--- config.mk ---
export PLATFORM = asap7
export DESIGN_NAME = ahb_slave_mux_system
export DESIGN_NICKNAME = d
export VERILOG_FILES = /design/src/rtl/ahb_sys_pkg.sv /design/src/rtl/ahb_default_slave.sv /design/src/rtl/ahb_slave_mux_system.sv
export SDC_FILE = /design/constraint.sdc
export NUM_CORES = 1
export LEC_CHECK = 0
export BUFFER_PORTS_ARGS = -buffer_cell BUFx2_ASAP7_75t_R
export CAP_MARGIN = 20
export CORE_MARGIN = 1
export CORE_UTILIZATION = 38
export CORNER = BC
export DETAILED_ROUTE_END_ITERATION = 6
export PLACE_DENSITY = 0.85
export REMOVE_ABC_BUFFERS = 1
export SLEW_MARGIN = 40
export SYNTH_ARGS = -nofsm -noshare
export SYNTH_HDL_FRONTEND = slang
export SYNTH_SLANG_ARGS = --single-unit
--- constraint.sdc ---
# times in ps, capacitances in fF
create_clock -name HCLK -period 169 [get_ports HCLK]
set_input_delay 16.9 -clock HCLK [delete_from_list [all_inputs] [get_ports HCLK]]
set_output_delay 16.9 -clock HCLK [all_outputs]
set_load 1 [all_outputs]
--- src/rtl/ahb_sys_pkg.sv ---
// Shared constants for the Cortex-M3 system-bus slave mux: slave indices,
// HTRANS encodings and the default-slave state encoding.
package ahb_sys_pkg;

  localparam int NSLV = 8;

  localparam int IDX_RAM   = 0;
  localparam int IDX_APB   = 1;
  localparam int IDX_ADC   = 2;
  localparam int IDX_FFT   = 3;
  localparam int IDX_MAC   = 4;
  localparam int IDX_MAC_1 = 5;
  localparam int IDX_LOG   = 6;
  localparam int IDX_DEF   = 7;

  localparam logic [1:0] HTRANS_IDLE   = 2'b00;
  localparam logic [1:0] HTRANS_BUSY   = 2'b01;
  localparam logic [1:0] HTRANS_NONSEQ = 2'b10;
  localparam logic [1:0] HTRANS_SEQ    = 2'b11;

  typedef enum logic [1:0] {
    DS_IDLE = 2'b00,
    DS_ERR1 = 2'b01,
    DS_ERR2 = 2'b10
  } ds_state_e;

endpackage

--- src/rtl/ahb_default_slave.sv ---
// Default slave for unmapped addresses: two-cycle ERROR for NONSEQ/SEQ,
// zero-wait OKAY for IDLE/BUSY. Read data is always zero.
module ahb_default_slave
  import ahb_sys_pkg::*;
#(
  parameter int DW = 32
) (
  input  logic          clk,
  input  logic          rst,
  input  logic          hsel,
  input  logic [1:0]    htrans,
  input  logic          hready,
  output logic          hreadyout,
  output logic          hresp,
  output logic [DW-1:0] hrdata
);

  ds_state_e state, state_nxt;
  logic      active;
  logic      err_req;

  assign active  = (htrans == HTRANS_NONSEQ) || (htrans == HTRANS_SEQ);
  assign err_req = hsel && active && hready;

  always_ff @(posedge clk or posedge rst) begin
    if (rst) state <= DS_IDLE;
    else     state <= state_nxt;
  end

  always_comb begin
    state_nxt = state;
    hreadyout = 1'b1;
    hresp     = 1'b0;
    case (state)
      DS_IDLE: if (err_req) state_nxt = DS_ERR1;
      DS_ERR1: begin
        hreadyout = 1'b0;
        hresp     = 1'b1;
        state_nxt = DS_ERR2;
      end
      DS_ERR2: begin
        hresp     = 1'b1;
        // chaining straight into ERR1 keeps back-to-back errors gap-free
        state_nxt = err_req ? DS_ERR1 : DS_IDLE;
      end
      default: state_nxt = DS_IDLE;
    endcase
  end

  assign hrdata = '0;

endmodule

--- src/rtl/ahb_slave_mux_system.sv ---
// AHB-Lite data-phase slave mux: registers the decoder's one-hot select in the
// address phase and steers the chosen slave's ready/resp/rdata back to the master.
module ahb_slave_mux_system #(
  parameter int DW   = 32,
  parameter int NSLV = 8
) (
  input  logic          HCLK,
  input  logic          HRESET,
  input  logic          HSEL_RAM,
  input  logic          HSEL_APB,
  input  logic          HSEL_CM3_ADC,
  input  logic          HSEL_CM3_FFT,
  input  logic          HSEL_CM3_MAC,
  input  logic          HSEL_CM3_MAC_1,
  input  logic          HSEL_CM3_LOG,
  input  logic          HSEL_DefSlave,
  input  logic [1:0]    HTRANS,
  input  logic          HREADYOUT_RAM,
  input  logic          HREADYOUT_APB,
  input  logic          HREADYOUT_CM3_ADC,
  input  logic          HREADYOUT_CM3_FFT,
  input  logic          HREADYOUT_CM3_MAC,
  input  logic          HREADYOUT_CM3_MAC_1,
  input  logic          HREADYOUT_CM3_LOG,
  input  logic          HRESP_RAM,
  input  logic          HRESP_APB,
  input  logic          HRESP_CM3_ADC,
  input  logic          HRESP_CM3_FFT,
  input  logic          HRESP_CM3_MAC,
  input  logic          HRESP_CM3_MAC_1,
  input  logic          HRESP_CM3_LOG,
  input  logic [DW-1:0] HRDATA_RAM,
  input  logic [DW-1:0] HRDATA_APB,
  input  logic [DW-1:0] HRDATA_CM3_ADC,
  input  logic [DW-1:0] HRDATA_CM3_FFT,
  input  logic [DW-1:0] HRDATA_CM3_MAC,
  input  logic [DW-1:0] HRDATA_CM3_MAC_1,
  input  logic [DW-1:0] HRDATA_CM3_LOG,
  output logic          HREADY,
  output logic          HRESP,
  output logic [DW-1:0] HRDATA
);
  import ahb_sys_pkg::*;

  logic [NSLV-1:0]         sel_d, sel_q;
  logic [NSLV-1:0]         rdy_v, rsp_v;
  logic [NSLV-1:0][DW-1:0] dat_v;
  logic                    def_ready, def_resp;
  logic [DW-1:0]           def_rdata;

  assign sel_d = {HSEL_DefSlave, HSEL_CM3_LOG, HSEL_CM3_MAC_1, HSEL_CM3_MAC,
                  HSEL_CM3_FFT, HSEL_CM3_ADC, HSEL_APB, HSEL_RAM};

  assign rdy_v = {def_ready, HREADYOUT_CM3_LOG, HREADYOUT_CM3_MAC_1, HREADYOUT_CM3_MAC,
                  HREADYOUT_CM3_FFT, HREADYOUT_CM3_ADC, HREADYOUT_APB, HREADYOUT_RAM};
  assign rsp_v = {def_resp, HRESP_CM3_LOG, HRESP_CM3_MAC_1, HRESP_CM3_MAC,
                  HRESP_CM3_FFT, HRESP_CM3_ADC, HRESP_APB, HRESP_RAM};

  assign dat_v[IDX_RAM]   = HRDATA_RAM;
  assign dat_v[IDX_APB]   = HRDATA_APB;
  assign dat_v[IDX_ADC]   = HRDATA_CM3_ADC;
  assign dat_v[IDX_FFT]   = HRDATA_CM3_FFT;
  assign dat_v[IDX_MAC]   = HRDATA_CM3_MAC;
  assign dat_v[IDX_MAC_1] = HRDATA_CM3_MAC_1;
  assign dat_v[IDX_LOG]   = HRDATA_CM3_LOG;
  assign dat_v[IDX_DEF]   = def_rdata;

  // Select only advances when the current data phase completes.
  always_ff @(posedge HCLK or posedge HRESET) begin
    if (HRESET)      sel_q <= '0;
    else if (HREADY) sel_q <= sel_d;
  end

  // Scan high-to-low so the lowest set index overrides: fixed priority on multi-hot.
  always_comb begin
    HREADY = 1'b1;
    HRESP  = 1'b0;
    HRDATA = '0;
    for (int i = NSLV - 1; i >= 0; i--) begin
      if (sel_q[i]) begin
        HREADY = rdy_v[i];
        HRESP  = rsp_v[i];
        HRDATA = dat_v[i];
      end
    end
  end

  ahb_default_slave #(.DW(DW)) u_def (
    .clk       (HCLK),
    .rst       (HRESET),
    .hsel      (HSEL_DefSlave),
    .htrans    (HTRANS),
    .hready    (HREADY),
    .hreadyout (def_ready),
    .hresp     (def_resp),
    .hrdata    (def_rdata)
  );

endmodule

--- asap7_excerpts/config.mk ---
# Excerpt of asap7/config.mk
# A value set with ?= is a default, which the design's own settings replace.
export DONT_USE_CELLS          = *x1p*_ASAP7* *xp*_ASAP7*
export DONT_USE_CELLS          += SDF* ICG*
export IO_PLACER_H             ?= M4
export IO_PLACER_V             ?= M5
export MIN_ROUTING_LAYER       ?= M2
export MIN_CLK_ROUTING_LAYER   ?= M4
export MAX_ROUTING_LAYER       ?= M7
--- asap7_excerpts/tech.lef ---
# Excerpt of asap7/lef/asap7_tech_1x_201209.lef
LAYER M2
  TYPE ROUTING ;
  DIRECTION HORIZONTAL ;
  WIDTH 0.018 ;
  PITCH 0.045 0.036 ;
END M2
LAYER M3
  TYPE ROUTING ;
  DIRECTION VERTICAL ;
  PITCH 0.036 ;
  WIDTH 0.018 ;
END M3
LAYER M4
  TYPE ROUTING ;
  DIRECTION HORIZONTAL ;
  PITCH 0.048 ;
  WIDTH 0.024 ;
END M4
LAYER M5
  TYPE ROUTING ;
  DIRECTION VERTICAL ;
  PITCH 0.048 ;
  WIDTH 0.024 ;
END M5
LAYER M6
  TYPE ROUTING ;
  DIRECTION HORIZONTAL ;
  PITCH 0.064 ;
  WIDTH 0.032 ;
END M6
LAYER M7
  TYPE ROUTING ;
  DIRECTION VERTICAL ;
  PITCH 0.064 ;
  WIDTH 0.032 ;
  TYPE ROUTING ;
  DIRECTION VERTICAL ;
END M7
# Excerpt of asap7/lef/asap7sc7p5t_28_R_1x_220121a.lef
SITE asap7sc7p5t
  CLASS CORE ;
  SIZE 0.054 BY 0.270 ;
END asap7sc7p5t
--- asap7_excerpts/setRC.tcl ---
# Excerpt of asap7/setRC.tcl
# Resistance in kohm and capacitance in fF, per um of wire. Final timing uses extracted values instead.
set_layer_rc -layer M2 -resistance 4.62311E-02 -capacitance 1.84542E-01
set_layer_rc -layer M3 -resistance 3.63251E-02 -capacitance 1.53955E-01
set_layer_rc -layer M4 -resistance 2.03083E-02 -capacitance 1.89434E-01
set_layer_rc -layer M5 -resistance 1.93005E-02 -capacitance 1.71593E-01
set_layer_rc -layer M6 -resistance 1.18619E-02 -capacitance 1.76146E-01
set_layer_rc -layer M7 -resistance 1.25311E-02 -capacitance 1.47030E-01
set_wire_rc -signal -resistance 3.23151E-02 -capacitance 1.73323E-01
set_wire_rc -clock -resistance 5.13971E-02 -capacitance 1.44549E-01
--- asap7_excerpts/cells.lib ---
/* An excerpt, not the whole library; the values are those that the flow read. Cells: for some kinds
   of gate, the type with the most instances after synthesis (run 1). Some cells of the worst setup
   path after synthesis (run 1) are included. Some of that path's arcs have their delay table, with
   only the index points near the path's slews and loads. Of an arc's conditions, only those that
   set its delay on the path are kept. The other tables are samples, cut to their first index
   points. Units and nominal conditions, the same in each file, are given once. Everything else is
   left out. */
/* asap7/lib/NLDM/asap7sc7p5t_AO_RVT_FF_nldm_211120.lib.gz */
library (asap7sc7p5t_AO_RVT_FF_nldm_211120) {
  delay_model : table_lookup;
  capacitive_load_unit (1,ff);
  leakage_power_unit : "1pW";
  time_unit : "1ps";
  voltage_unit : "1V";
  input_threshold_pct_fall : 50;
  input_threshold_pct_rise : 50;
  nom_temperature : 0;
  nom_voltage : 0.77;
  output_threshold_pct_fall : 50;
  output_threshold_pct_rise : 50;
  slew_lower_threshold_pct_fall : 10;
  slew_lower_threshold_pct_rise : 10;
  slew_upper_threshold_pct_fall : 90;
  slew_upper_threshold_pct_rise : 90;
  operating_conditions (PVT_0P77V_0C) {
    process : 1;
    temperature : 0;
    voltage : 0.77;
  }
  lu_table_template (delay_template_7x7_x1) {
    variable_1 : input_net_transition;
    variable_2 : total_output_net_capacitance;
  }
  power_lut_template (power_template_7x7_x1) {
    variable_1 : input_transition_time;
    variable_2 : total_output_net_capacitance;
  }
  cell (AO21x1_ASAP7_75t_R) {
    area : 0.08748;
    leakage_power () {
      value : 82.0151;
    }
    pin (Y) {
      direction : output;
      function : "(A1 * A2) + (B)";
      timing () {
        related_pin : "B";
        timing_sense : positive_unate;
        timing_type : combinational;
        when : "(!A1 * A2)";
        cell_fall (delay_template_7x7_x1) {
          index_1 ("10, 20");
          index_2 ("0.72, 1.44");
          values ( \
            "16.1007, 18.2854", \
            "18.1893, 20.3957" \
          );
        }
      }
      internal_power () {
        related_pin : "B";
        when : "(!A1 * !A2)";
        rise_power (power_template_7x7_x1) {
          index_1 ("5, 10, 20");
          index_2 ("0.72, 1.44");
          values ( \
            "0.124563, 0.130423", \
            "0.118582, 0.123404", \
            "0.11508, 0.119451" \
          );
        }
      }
    }
    pin (A1) {
      direction : input;
      capacitance : 0.620008;
      rise_capacitance : 0.620008;
      fall_capacitance : 0.611597;
    }
    pin (A2) {
      direction : input;
      capacitance : 0.634173;
      rise_capacitance : 0.634173;
      fall_capacitance : 0.634001;
    }
    pin (B) {
      direction : input;
      capacitance : 0.634463;
      rise_capacitance : 0.626818;
      fall_capacitance : 0.634463;
    }
  }
}
/* asap7/lib/NLDM/asap7sc7p5t_INVBUF_RVT_FF_nldm_220122.lib.gz */
library (asap7sc7p5t_INVBUF_RVT_FF_nldm_211120) {
  lu_table_template (delay_template_7x7_x1) {
    variable_1 : input_net_transition;
    variable_2 : total_output_net_capacitance;
  }
  cell (BUFx2_ASAP7_75t_R) {
    area : 0.0729;
    leakage_power () {
      value : 86.9786;
    }
    pin (Y) {
      direction : output;
      function : "A";
      timing () {
        related_pin : "A";
        timing_sense : positive_unate;
        timing_type : combinational;
        cell_fall (delay_template_7x7_x1) {
          index_1 ("5, 10, 20");
          index_2 ("5.76, 11.52");
          values ( \
            "19.421, 26.363", \
            "21.0313, 27.9712", \
            "24.1683, 31.066" \
          );
        }
      }
    }
    pin (A) {
      direction : input;
      capacitance : 0.577042;
      rise_capacitance : 0.577042;
      fall_capacitance : 0.576706;
    }
  }
  cell (BUFx6f_ASAP7_75t_R) {
    area : 0.1458;
    pin (Y) {
      direction : output;
      function : "A";
      timing () {
        related_pin : "A";
        timing_sense : positive_unate;
        timing_type : combinational;
        cell_rise (delay_template_7x7_x1) {
          index_1 ("10, 20");
          index_2 ("2.88, 5.76, 11.52");
          values ( \
            "12.7552, 14.4453, 17.3573", \
            "15.2904, 17.0001, 19.9247" \
          );
        }
      }
    }
    pin (A) {
      direction : input;
      capacitance : 1.33316;
      rise_capacitance : 1.33316;
      fall_capacitance : 1.32962;
    }
  }
  cell (INVx2_ASAP7_75t_R) {
    area : 0.05832;
    pin (Y) {
      direction : output;
      function : "!A";
      timing () {
        related_pin : "A";
        timing_sense : negative_unate;
        timing_type : combinational;
        cell_fall (delay_template_7x7_x1) {
          index_1 ("5, 10, 20");
          index_2 ("1.44, 2.88, 5.76, 11.52");
          values ( \
            "4.47426, 6.20442, 9.5891, 16.3103", \
            "5.5889, 7.70026, 11.1566, 17.8942", \
            "7.02784, 9.84565, 14.151, 21.0103" \
          );
        }
      }
    }
    pin (A) {
      direction : input;
      capacitance : 1.32045;
      rise_capacitance : 1.31949;
      fall_capacitance : 1.32045;
    }
  }
}
/* asap7/lib/NLDM/asap7sc7p5t_OA_RVT_FF_nldm_211120.lib.gz */
library (asap7sc7p5t_OA_RVT_FF_nldm_211120) {
  lu_table_template (delay_template_7x7_x1) {
    variable_1 : input_net_transition;
    variable_2 : total_output_net_capacitance;
  }
  power_lut_template (power_template_7x7_x1) {
    variable_1 : input_transition_time;
    variable_2 : total_output_net_capacitance;
  }
  cell (OA21x2_ASAP7_75t_R) {
    area : 0.10206;
    leakage_power () {
      value : 118.393;
    }
    pin (Y) {
      direction : output;
      function : "(A1 * B) + (A2 * B)";
      timing () {
        related_pin : "A1";
        timing_sense : positive_unate;
        timing_type : combinational;
        cell_fall (delay_template_7x7_x1) {
          index_1 ("5, 10, 20");
          index_2 ("1.44, 2.88");
          values ( \
            "16.9888, 19.4744", \
            "18.0556, 20.5361", \
            "20.2547, 22.7275" \
          );
        }
      }
      internal_power () {
        related_pin : "B";
        when : "(!A1 * A2)";
        rise_power (power_template_7x7_x1) {
          index_1 ("5, 10, 20");
          index_2 ("1.44, 2.88");
          values ( \
            "0.2211, 0.231332", \
            "0.215092, 0.224645", \
            "0.210249, 0.217085" \
          );
        }
      }
    }
    pin (A1) {
      direction : input;
      capacitance : 0.618357;
      rise_capacitance : 0.61012;
      fall_capacitance : 0.618357;
    }
    pin (A2) {
      direction : input;
      capacitance : 0.64849;
      rise_capacitance : 0.64849;
      fall_capacitance : 0.648421;
    }
    pin (B) {
      direction : input;
      capacitance : 0.636321;
      rise_capacitance : 0.636321;
      fall_capacitance : 0.629252;
    }
  }
  cell (OA22x2_ASAP7_75t_R) {
    area : 0.1458;
    pin (Y) {
      direction : output;
      function : "(A1 * B1) + (A1 * B2) + (A2 * B1) + (A2 * B2)";
      timing () {
        related_pin : "B1";
        timing_sense : positive_unate;
        timing_type : combinational;
        when : "(A1 * A2 * !B2)";
        cell_fall (delay_template_7x7_x1) {
          index_1 ("5, 10, 20");
          index_2 ("1.44, 2.88, 5.76");
          values ( \
            "18.8804, 21.3939, 25.5482", \
            "20.0223, 22.5386, 26.6969", \
            "22.3769, 24.8718, 28.9716" \
          );
        }
      }
    }
    pin (A1) {
      direction : input;
      capacitance : 0.610814;
      rise_capacitance : 0.603169;
      fall_capacitance : 0.610814;
    }
    pin (A2) {
      direction : input;
      capacitance : 0.649591;
      rise_capacitance : 0.649288;
      fall_capacitance : 0.649591;
    }
    pin (B1) {
      direction : input;
      capacitance : 0.563203;
      rise_capacitance : 0.563203;
      fall_capacitance : 0.562858;
    }
    pin (B2) {
      direction : input;
      capacitance : 0.618206;
      rise_capacitance : 0.618206;
      fall_capacitance : 0.611621;
    }
  }
}
/* asap7/lib/NLDM/asap7sc7p5t_SEQ_RVT_FF_nldm_220123.lib */
library (asap7sc7p5t_SEQ_RVT_FF_nldm_220123) {
  lu_table_template (delay_template_7x7) {
    variable_1 : input_net_transition;
    variable_2 : total_output_net_capacitance;
  }
  cell (DFFASRHQNx1_ASAP7_75t_R) {
    area : 0.37908;
    pin (QN) {
      direction : output;
      function : "IQN";
      timing () {
        related_pin : "CLK";
        timing_sense : non_unate;
        timing_type : rising_edge;
        cell_rise (delay_template_7x7) {
          index_1 ("5, 10");
          index_2 ("0.72, 1.44");
          values ( \
            "36.9439, 40.4758", \
            "38.459, 42.001" \
          );
        }
      }
    }
    pin (CLK) {
      direction : input;
      capacitance : 0.503152;
      rise_capacitance : 0.503152;
      fall_capacitance : 0.502958;
    }
    pin (D) {
      direction : input;
      capacitance : 0.623429;
      rise_capacitance : 0.623429;
      fall_capacitance : 0.620511;
    }
    pin (RESETN) {
      direction : input;
      capacitance : 0.802909;
      rise_capacitance : 0.802909;
      fall_capacitance : 0.800303;
    }
    pin (SETN) {
      direction : input;
      capacitance : 1.16446;
      rise_capacitance : 1.16211;
      fall_capacitance : 1.16446;
    }
    ff (IQN,IQNN) {
      clear : "!SETN";
      clocked_on : "CLK";
      next_state : "!D";
      preset : "!RESETN";
    }
  }
}
* Use of the excerpt's cells after synthesis (run 1)
Instances and area:
- OA21x2 | number 132, total area 13.472 µm²
- AO21x1 | number 100, total area 8.748 µm²
- BUFx2 | number 40, total area 2.916 µm²
- OA22x2 | number 32, total area 4.666 µm²
- DFFASRHQNx1 | number 10, total area 3.791 µm²
- BUFx6f | number 4, total area 0.583 µm²
- INVx2 | number 4, total area 0.233 µm²
- other types (23) | number 100, total area 9.696 µm²
- total | number 422, total area 44.104 µm²

* Cell delays on the worst setup path before layout (run 1)
No wires, ideal clock.
Launch: kind flip-flop to output port, clock arrival at the launching flip-flop 0.0 ps
Arcs:
- DFFASRHQNx1 | pins CLK -> QN, edge in and out rise -> rise, input transition 0.0 ps, load capacitance 1.33 fF, cell delay 38.4 ps, arrival at the output 38.4 ps
- BUFx6f | pins A -> Y, edge in and out rise -> rise, input transition 17.7 ps, load capacitance 7.18 fF, cell delay 17.1 ps, arrival at the output 55.6 ps
- INVx2 | pins A -> Y, edge in and out rise -> fall, input transition 10.8 ps, load capacitance 4.68 fF, cell delay 10.1 ps, arrival at the output 65.6 ps
- BUFx2 | pins A -> Y, edge in and out fall -> fall, input transition 13.6 ps, load capacitance 6.34 fF, cell delay 22.9 ps, arrival at the output 88.5 ps
- AO21x1 | pins B -> Y, edge in and out fall -> fall, input transition 18.7 ps, load capacitance 0.65 fF, cell delay 17.7 ps, arrival at the output 106.2 ps
- OA21x2 | pins A2 -> Y, edge in and out fall -> fall, input transition 7.1 ps, load capacitance 0.62 fF, cell delay 16.1 ps, arrival at the output 122.3 ps
- OA21x2 | pins A1 -> Y, edge in and out fall -> fall, input transition 6.1 ps, load capacitance 0.56 fF, cell delay 15.7 ps, arrival at the output 138.0 ps
- OA22x2 | pins B1 -> Y, edge in and out fall -> fall, input transition 5.9 ps, load capacitance 1.00 fF, cell delay 18.3 ps, arrival at the output 156.3 ps
End of the path: arrival 156.3 ps, required time 152.1 ps, slack -4.2 ps

==> Implementation_results.wiki, run 1 <==
{| class="wikitable"
! Metric !! Value
|-
| Result of the run || finished with violations
|-
| Failing checks || setup timing
|-
| ANT nets after route || 0
|-
| Total number of yosys warnings || 1
|-
| Routed wire length on M3 || about 900 um
|-
| Die Span Y || around 13 um
|-
| Distinct cell type count after synthesis || 30
|-
| Congestion Overflow GR || 0
|-
| Crit path DAT || ~210 ps
|-
| LEAKAGE || slightly above 40 nW
|-
| Pin count of the biggest net entering global routing || 35
|-
| Storage cell area || 3.79 um2
|-
| Worst setup slack after layout || -57.8 ps
|-
| Timing-limited maximum frequency || approximately 4400 MHz
|-
| Multi-input gate area in the final layout || 35.7 um2
|-
| Layout filler cell count || roughly 590
|-
| Top cells by area, synth || OA21x2_ASAP7_75t_R (31%), AO21x1_ASAP7_75t_R (20%), OA22x2_ASAP7_75t_R (11%)
|-
| Highest-count cells in the layout ignoring fill and taps || BUFx2_ASAP7_75t_R (260), OA21x2_ASAP7_75t_R (132), AO21x1_ASAP7_75t_R (100), BUFx3_ASAP7_75t_R (47), AND3x1_ASAP7_75t_R (39)
|-
| Area growth from synthesis to layout || 59.7%
|-
| Chip Width || 12.8 um
|-
| Critical path launch point type || flop
|-
| Count of state elements after synthesis || 10
|-
| Final worst path period need || 227 ps
|-
| Antenna diode instance count || 0
|-
| Synth Cell Area || 44.1 um2
|-
| Total via count after detailed routing || 5968
|-
| Average size of a mapped cell || 0.105 um2
|-
| Largest vdd supply drop || around 17000 uV
|-
| Core Region || 113 um2
|-
| Normalized max-slew margin || 77.3%
|-
| Power density cells || between 50000 and 60000 nW/um2
|-
| Sum of routed wire length over all layers || 1950 um
|-
| Number of ports placed on the die boundary || 284
|-
| Cell Area, Placed || roughly 68 um2
|-
| Depth of the CTS H-tree || 1
|-
| M2 wire length || 578 um
|-
| Via count of the first global-routing pass || 5791
|-
| RSZ-0062 raised after global routing || yes
|-
| Iteration-0 DRC count of the detailed router || 113
|-
| Number of core rows || 39
|-
| Clock transition time at the flip-flop clock pins of the worst setup and hold paths || 11 ps
|-
| DR pass1 iterations || 4
|-
| Most frequent standard cell in the layout excluding fill and tap cells || BUFx2_ASAP7_75t_R
|-
| First-pass GRT wire length || 2870 um
|-
| Maximum buffer depth of the clock tree || 2
|-
| Average wire per standard cell || 2.44 um
|-
| Sort of element at the end of the critical path || output pin
|-
| Maximum Capacitance Violations || 0
|-
| Worst clock skew || 1.30 ps
|-
| Peak-usage layer in the global routing report || M3
|-
| Placement-stage worst setup slack || -18.2 ps
|-
| Final number of max-transition violations || 0
|-
| HPWL after detailed placement || 1560 um
|-
| Fraction of post-synthesis cell area in the top cell type by area || 30.5%
|-
| Number of buffers created by CTS || 3
|-
| Wire length on M4 || between 300 and 400 um
|-
| Worst-Margin Slew || 72.5 ps
|-
| Clock tree root buffer cell || BUFx4_ASAP7_75t_R
|-
| Gr usage total || a little over an eighth
|-
| Post-synth top area cell || OA21x2_ASAP7_75t_R
|-
| GR M4 Demand/Resource || 4.52%
|-
| Sequential-to-total area share from yosys stat || 8.60%
|-
| Overall die area || approximately 160 um2
|-
| Final non-filler cell area || 70.4 um2
|-
| Final number of setup-violating endpoints || 42
|-
| Post-synth top flop || DFFASRHQNx1_ASAP7_75t_R
|-
| FFs w/ async S/R, synth || 100%
|-
| Critical path required time || approximately 150 ps
|-
| Type of the tightest min-delay check || primary input to flop
|-
| M2 routing resource usage after global routing || 27.5%
|-
| Sink Count || 10
|-
| Port Buf Inserts || 282
|-
| Final layout net count || 972
|-
| M3 Resource Use GR || 28.4%
|-
| Worst Path Max Fanout || 27
|-
| Fraction of final layout cells with drive strength greater than 1 || a little under three quarters
|-
| Clock tree from TritonCTS || done
|-
| Worst setup path class || flop to output pin
|-
| Cell count after synthesis || roughly 420
|-
| Part of the cycle the worst path needs || 134%
|-
| Effective utilization at floorplan || 39.0%
|-
| Clock latency on the worst-skew pair || between 30 and 40 ps
|-
| Final Hold Vio Count || 0
|-
| Final estimated routing congestion in global placement || 0.548
|-
| DRC viols || 0
|-
| Average vias per placed instance || 7.48
|}
[synth_stat cells, drive strengths merged (3+ instances only)]
cell       count
OR3            7
NAND2          3
OR4            3
OA22          32
BUF           49
AND2           7
INV           11
AOI211         6
DFFASRHQN     10
NOR2           3
OA21         132
AO21         101
AO22           5
AND3          39
[routing by layer]
| layer | part of all wire [%] | vias up |
|---|---|---|
| M1 | - | 2185 |
| M2 | 30 | 2970 |
| M3 | 46 | 664 |
| M4 | 16 | 149 |
| M5 | 7.7 | 0 |
| M6 | 0 | 0 |
| M7 | 0 | - |
[state kept, by name, summed over array words and instances, names as in the netlist]
register	count
u_def.state	2
sel_q	8
[through the flow]
stage | total power [W] | hold WS [ps] | setup TNS, ps | instances | utilization (%)
final | 0.00356 | 7.34 | -1971 | 798 | 62.2
after global routing | 0.00367 | 7.64 | -2117 | 798 | 62.2
after CTS | 0.00347 | 7.65 | -1845 | 798 | 61.7
after detailed placement | 0.00327 | 32.2 | -599 | 783 | 60.0
after global placement | 0.00322 | 30.6 | -526 | 783 | 60.0
after floorplan | 0.00247 | 15.0 | -5505 | 382 | -
[final cells by class]
class,instances,area share (%)
well taps,78,3.23
flip-flops and latches,10,5.38
inverters,11,0.807
clock buffers,3,0.435
tie cells,10,0.621
multi-input cells,351,50.7
repair buffers,335,38.8
[path summary, 6_finish.rpt]
kind	startpoint	to	slack [ps]	depth (start not counted)
setup / recovery	sel_q[3]	HRDATA[15]	-58	6
hold / removal	HTRANS[1]	u_def.state[0]	7	3
setup reg to reg	sel_q[4]	sel_q[1]	-29	8
hold reg to reg	u_def.state[0]	u_def.state[1]	56	2
max in group asynchronous	HRESET	sel_q[5]	149	3
min in group asynchronous	HRESET	u_def.state[0]	8	3
[logic make-up after synthesis]
| kind of cell | Yosys count | synth area share [%] |
|---|---|---|
| other | 1 | 0.0992 |
| flip-flops | 10 | 8.60 |
| AO/OA/AOI/OAI | 284 | 67.3 |
| XOR/XNOR | 1 | 0.364 |
| buffers and inverters | 60 | 10.3 |
| AND/OR/NAND/NOR | 66 | 13.4 |
[power by group]
part / switching (W) / internal [W] / leakage [nW]
logic: 0.00137 / 0.00194 / 40.0
registers: 0.0000427 / 0.000143 / 1.16
clock network: 0.0000303 / 0.0000424 / 0.228
total: 0.00144 / 0.00212 / 41.4
[worst max-delay path: stages, from the launching register on]
cell	delay, ps
DFFASRHQNx1_ASAP7_75t_R	46
BUFx3_ASAP7_75t_R	26
OA21x2_ASAP7_75t_R	25
OA21x2_ASAP7_75t_R	12
OA21x2_ASAP7_75t_R	16
OA22x2_ASAP7_75t_R	18
BUFx2_ASAP7_75t_R	14
[what timing repair did]
item                       CTS  global route
hold buffers                 4             0
gates cloned                 3             0
pin swaps                   12             3
gates resized for setup     26            23
setup buffers                5             0
setup endpoints to repair   42            42
hold endpoints to repair    12             0
Power figures use the tool's default switching activity.
==> run 2: changes to the inputs <==
==> constraint.sdc (replaced) <==
# times in ps, capacitances in fF
create_clock -name HCLK -period 169 [get_ports HCLK]
set_input_delay 25.35 -clock HCLK [delete_from_list [all_inputs] [get_ports HCLK]]
set_output_delay 25.35 -clock HCLK [all_outputs]
set_load 1 [all_outputs]
==> run 2 against run 1 <==
The run still ends with setup timing unresolved. Sequential share of layout area about the same. Cell count down 0.25%. Fmax down 2.6%. Critical endpoint is now HRDATA[1]. Largest cell class unchanged. Largest power group unchanged.
==> Implementation_results.wiki, run 2 (synthesized netlist as in run 1, its figures left out) <==
{| class="wikitable"
! Metric !! Value
|-
| Result of the run || finished with violations
|-
| Failing checks || setup timing
|-
| Most frequent cell on the critical path || OA21x2_ASAP7_75t_R
|-
| Chip Width || 12.8 um
|-
| Average vias per placed instance || 7.50
|-
| Clock transition time at the flip-flop clock pins of the worst setup and hold paths || 11 ps
|-
| Critical path launch point type || flop
|-
| Antenna diode instance count || 0
|-
| Sum of routed wire length over all layers || between 1500 and 2000 um
|-
| Timing-limited maximum frequency || 4290 MHz
|-
| Core Region || between 100 and 150 um2
|-
| Power density cells || about 50000 nW/um2
|-
| Number of core rows || 39
|-
| DRC viols || 0
|-
| HPWL after detailed placement || 1550 um
|-
| Family with the most delay on the worst path || compound AO/OA/AOI/OAI gates
|-
| Clock tree from TritonCTS || done
|-
| Final worst path period need || 233 ps
|-
| Cell Chain, Critical Path || BUFx3 > BUFx12f > OA21x2 > OA21x2 > OA21x2 > OA22x2 > BUFx3
|-
| Final Instance Count excl. Fillers || 796
|-
| ANT nets after route || 0
|-
| DR pass1 iterations || 4
|-
| Die Span Y || approximately 13 um
|-
| Overall die area || 163 um2
|-
| Placement-stage worst setup slack || -23.5 ps
|-
| Sink Count || 10
|-
| Multi-input gate area in the final layout || between 30 and 40 um2
|-
| Worst clock skew || 0.897 ps
|-
| Sort of element at the end of the critical path || output pin
|-
| Normalized max-slew margin || about four fifths
|-
| Maximum buffer depth of the clock tree || 2
|-
| Worst setup path class || flop to output pin
|-
| Gr usage total || 13.1%
|-
| Final Core Density || 61.8%
|-
| First-pass GRT wire length || around 2800 um
|-
| Type of the tightest min-delay check || primary input to flop
|-
| Delay of the slowest cell on the worst path || 49 ps
|-
| Final number of setup-violating endpoints || 43
|-
| Final Hold Vio Count || 0
|-
| Highest-count cells in the layout ignoring fill and taps || BUFx2_ASAP7_75t_R (256), OA21x2_ASAP7_75t_R (132), AO21x1_ASAP7_75t_R (100), BUFx3_ASAP7_75t_R (54), AND3x1_ASAP7_75t_R (39)
|-
| RSZ-0062 raised after global routing || yes
|-
| Critical path required time || between 100 and 150 ps
|-
| Pin count of the biggest net entering global routing || 35
|-
| Effective utilization at floorplan || 39.0%
|-
| Part of the cycle the worst path needs || 138%
|-
| Maximum Capacitance Violations || 0
|-
| LEAKAGE || 40.7 nW
|-
| Fraction of final layout cells with drive strength greater than 1 || 72.1%
|-
| Largest regs || sel_q (8), u_def.state (2)
|-
| Average wire per standard cell || 2.41 um
|-
| Final layout net count || slightly below 1000
|-
| Most flops, register || sel_q
|-
| Buffers and inverters on the worst path || 3
|-
| Layout filler cell count || 590
|-
| Total via count after detailed routing || around 6000
|-
| Number of ports placed on the die boundary || approximately 280
|-
| CTS Hold Buffers Added || 0
|-
| Area growth from synthesis to layout || 58.6%
|-
| Iteration-0 DRC count of the detailed router || around 80
|-
| Number of buffers created by CTS || 3
|-
| Number of placed instances with taps included || 786
|-
| Port Buf Inserts || 282
|-
| Final number of max-transition violations || 0
|-
| Largest vdd supply drop || 17200 uV
|-
| Final estimated routing congestion in global placement || 0.544
|-
| Highest-delay cell along the critical path || DFFASRHQNx1_ASAP7_75t_R
|-
| Via count of the first global-routing pass || 5606
|-
| Clock latency on the worst-skew pair || 35 ps
|-
| Max reg flops || 8
|-
| Most frequent standard cell in the layout excluding fill and tap cells || BUFx2_ASAP7_75t_R
|-
| Crit path DAT || 208 ps
|-
| Worst setup slack after layout || -64.0 ps
|-
| Worst Path Max Fanout || 26
|-
| Worst-Margin Slew || 67.1 ps
|-
| Storage cell area || 3.79 um2
|-
| Clock tree root buffer cell || BUFx4_ASAP7_75t_R
|-
| Depth of the CTS H-tree || 1
|-
| Congestion Overflow GR || 0
|}
## run 2: changes by cell type in the layout (fill, tap and decap cells not counted), sizes merged
cell,change
BUF,-2
## run 2: power by group
part	internal [W]	switching [W]	total, W
Combinational	0.00191	0.00136	0.00327
Sequential	0.000143	0.0000418	0.000185
Clock	0.0000424	0.0000307	0.0000731
Total	0.00210	0.00143	0.00353
## run 2: final timing paths
kind                                      from             end  slack (ps)  depth (start not counted)
worst max-delay path                  sel_q[4]       HRDATA[1]         -64                          7
worst min-delay path                  HSEL_RAM        sel_q[0]           2                          2
worst max register to register        sel_q[5]  u_def.state[0]         -25                          7
worst min register to register  u_def.state[0]  u_def.state[1]          56                          2
max in group asynchronous               HRESET        sel_q[2]         154                          2
min in group asynchronous               HRESET        sel_q[0]           4                          2
## run 2: routing by layer
metal | vias up | routed length (um) | GRT usage [%]
M1 | 2181 | - | -
M6 | 0 | 0 | 0
M4 | 151 | 300 | 4.13
M2 | 2956 | 595 | 27.3
M7 | - | 0 | 0
M5 | 0 | 163 | 5.89
M3 | 679 | 860 | 26.6
## run 2: final cells by class
class,count,share of cell area [%]
Tie cell,10,0.625
Tap cell,78,3.25
Clock buffer,3,0.438
Multi-Input combinational cell,351,51.2
Timing Repair Buffer,333,38.3
Sequential cell,10,5.42
Inverter,11,0.834
## run 2: what timing repair did
item	4_1_cts	5_1_grt
pin swaps	3	9
cloned	0	3
setup buffers	3	1
setup endpoints to repair	42	43
resized for setup	21	25
## run 2: per-stage QoR
stage	hold WS (ps)	instance area [um2]	power [W]	TNS (ps)
3_3_place_gp	39.5	68.1	0.00323	-783
6_report	2.47	70.0	0.00353	-2203
3_5_place_dp	40.1	68.1	0.00328	-867
2_1_floorplan	23.4	40.5	0.00247	-5792
4_1_cts	3.22	69.1	0.00342	-2062
5_1_grt	1.98	70.0	0.00364	-2342
==> run 3: changes to the inputs <==
CORE_UTILIZATION = 42   (was 38)
PLACE_DENSITY = 0.84   (was 0.85)
SLEW_MARGIN = 5   (was 40)
clock period = 220 ps   (was 169 ps; I/O delays follow)
==> run 3 against run 2 <==
The run still ends with setup timing unresolved. Sequential power down 21%. Power down 25%. First-iteration DRC count up 27%. Largest power group unchanged. Highest routed layer unchanged.
==> Implementation_results.wiki, run 3 (synthesized netlist as in run 1, its figures left out) <==
{| class="wikitable"
! Metric !! Value
|-
| Clock latency on the worst-skew pair || 28 ps
|-
| Overall power after layout || 0.00265 W
|-
| Worst Path Max Fanout || 35
|-
| Sort of element at the end of the critical path || output pin
|-
| Overall die area || ~150 um2
|-
| Count of cells along the worst register-to-register path || 7
|-
| Die Span Y || 12.2 um
|-
| Maximum buffer depth of the clock tree || 2
|-
| M2 wire length || 548 um
|-
| Highest-delay cell along the critical path || OA211x2_ASAP7_75t_R
|-
| ANT nets after route || 0
|-
| Largest regs || sel_q (8), u_def.state (2)
|-
| Sum of routed wire length over all layers || 1890 um
|-
| Final Core Density || about two thirds
|-
| DR pass1 iterations || 3
|-
| Timing-limited maximum frequency || between 4000 and 5000 MHz
|-
| Core Region || 102 um2
|-
| Normalized max-slew margin || 69.5%
|-
| Final non-filler cell area || 68.9 um2
|-
| Crit path DAT || between 200 and 250 ps
|-
| Congestion Overflow GR || 0
|-
| Critical path launch point type || flop
|-
| Worst setup slack after layout || -15.9 ps
|-
| Post-Route Setup TNS || -368 ps
|-
| Worst setup path class || flop to output pin
|-
| Result of the run || finished with violations
|-
| Final estimated routing congestion in global placement || 0.572
|-
| Clock transition time at the flip-flop clock pins of the worst setup and hold paths || 14 ps
|-
| Total via count after detailed routing || 5876
|-
| Port Buf Inserts || 282
|-
| Final Hold Vio Count || 0
|-
| Highest-count cells in the layout ignoring fill and taps || BUFx2_ASAP7_75t_R (267), OA21x2_ASAP7_75t_R (132), AO21x1_ASAP7_75t_R (100), BUFx3_ASAP7_75t_R (43), AND3x1_ASAP7_75t_R (39)
|-
| Chip Width || roughly 12 um
|-
| Number of buffers created by CTS || 3
|-
| Number of ports placed on the die boundary || 284
|-
| Maximum Capacitance Violations || 0
|-
| Final number of max-transition violations || 0
|-
| Gr usage total || roughly 14%
|-
| Delay of the slowest cell on the worst path || 51 ps
|-
| Critical path required time || 187 ps
|-
| Levels on crit path || 4
|-
| Number of core rows || 37
|-
| Type of the tightest min-delay check || primary input to flop
|-
| Final layout net count || between 900 and 1000
|-
| Final worst path period need || 236 ps
|-
| Worst-Margin Slew || 97.4 ps
|-
| Effective utilization at floorplan || 43.3%
|-
| HPWL after detailed placement || 1500 um
|-
| Max reg flops || 8
|-
| Clock tree root buffer cell || BUFx2_ASAP7_75t_R
|-
| Depth of the CTS H-tree || 1
|-
| Pin count of the biggest net entering global routing || 37
|-
| Via count of the first global-routing pass || 5656
|-
| LEAKAGE || slightly below 40 nW
|-
| Iteration-0 DRC count of the detailed router || 100
|-
| Power density cells || 38400 nW/um2
|-
| Average wire per standard cell || 2.40 um
|-
| Largest vdd supply drop || 12800 uV
|-
| Routed wire length on M3 || 835 um
|-
| Final Instance Count excl. Fillers || 786
|-
| Area growth from synthesis to layout || 56.3%
|-
| DRC viols || 0
|-
| CTS Hold Buffers Added || 0
|-
| Number of cells on the worst hold path || 2
|-
| Number of placed instances with taps included || about 770
|-
| Antenna diode instance count || 0
|-
| Family with the most delay on the worst path || compound AO/OA/AOI/OAI gates
|-
| Failing checks || setup timing
|-
| Most flops, register || sel_q
|-
| Clock tree from TritonCTS || done
|-
| Average vias per placed instance || 7.48
|-
| Wire length on M4 || 327 um
|-
| RSZ-0062 raised after global routing || yes
|-
| Most frequent standard cell in the layout excluding fill and tap cells || BUFx2_ASAP7_75t_R
|-
| Buffers and inverters on the worst path || 2
|-
| Cell Chain, Critical Path || BUFx6f > OA211x2 > AOI21x1 > BUFx3
|-
| Sink Count || 10
|-
| Worst clock skew || 1.68 ps
|-
| Final number of setup-violating endpoints || 34
|-
| Part of the cycle the worst path needs || 107%
|-
| Fraction of final layout cells with drive strength greater than 1 || between 70% and 80%
|-
| First-pass GRT wire length || 2770 um
|-
| Cell Area, Placed || 66.1 um2
|}
[run 3: cell types whose count changed in the layout (fill, tap and decap cells not counted), sizes merged]
cell	delta
BUF	-6
[run 3: worst paths after layout]
path	from	to	slack [ps]
max in group asynchronous	HRESET	sel_q[3]	192
max reg2reg	sel_q[5]	sel_q[1]	24
min	HSEL_RAM	sel_q[0]	16
max	sel_q[0]	HRESP	-16
min in group asynchronous	HRESET	u_def.state[1]	16
min reg2reg	u_def.state[0]	u_def.state[1]	49
[run 3: routing by layer]
layer  GRT usage, %  part of all wire (%)  up-vias
M7                0                     0        -
M2             29.3                    29     2921
M3             28.3                    44      629
M5             6.41                   9.3        0
M6                0                     0        0
M4             5.56                    17      157
M1                -                     -     2169
[run 3: cell type report]
cell class,instances,area (um2)
clock buffer,3,0.219
fill,577,33.0
inverter,11,0.598
multi-input combinational,351,35.7
sequential,10,3.79
tap,74,2.16
tie,10,0.437
timing repair buffer,327,26.0
[run 3: worst register-to-register path, delay by kind of cell (launching register included)]
family	cells	stage delay, ps
DFF	1	51
buffers and inverters	3	55
AOI/OAI and AO/OA	4	88
[run 3: through the flow]
stage	setup WS, ps	hold slack [ps]
2_1_floorplan	-129	31.1
3_3_place_gp	8.28	46.7
3_5_place_dp	7.16	46.8
4_1_cts	-9.78	16.8
5_1_grt	-16.7	16.1
6_report	-15.9	16.1
[run 3: what timing repair did]
item	in CTS	in global routing
setup endpoints to repair	34	34
resized for setup	31	14
cloned	0	3
setup buffers	9	6
pin swaps	9	4
endpoints found under the hold margin	0	0
[run 3: report_power, final]
group / leakage (nW) / total, W / switching [W] / internal [W]
Sequential: 1.16 / 0.000146 / 0.0000362 / 0.000110
Combinational: 38.3 / 0.00246 / 0.00104 / 0.00142
Clock: 0.130 / 0.0000404 / 0.0000220 / 0.0000184
Total: 39.6 / 0.00265 / 0.00109 / 0.00155
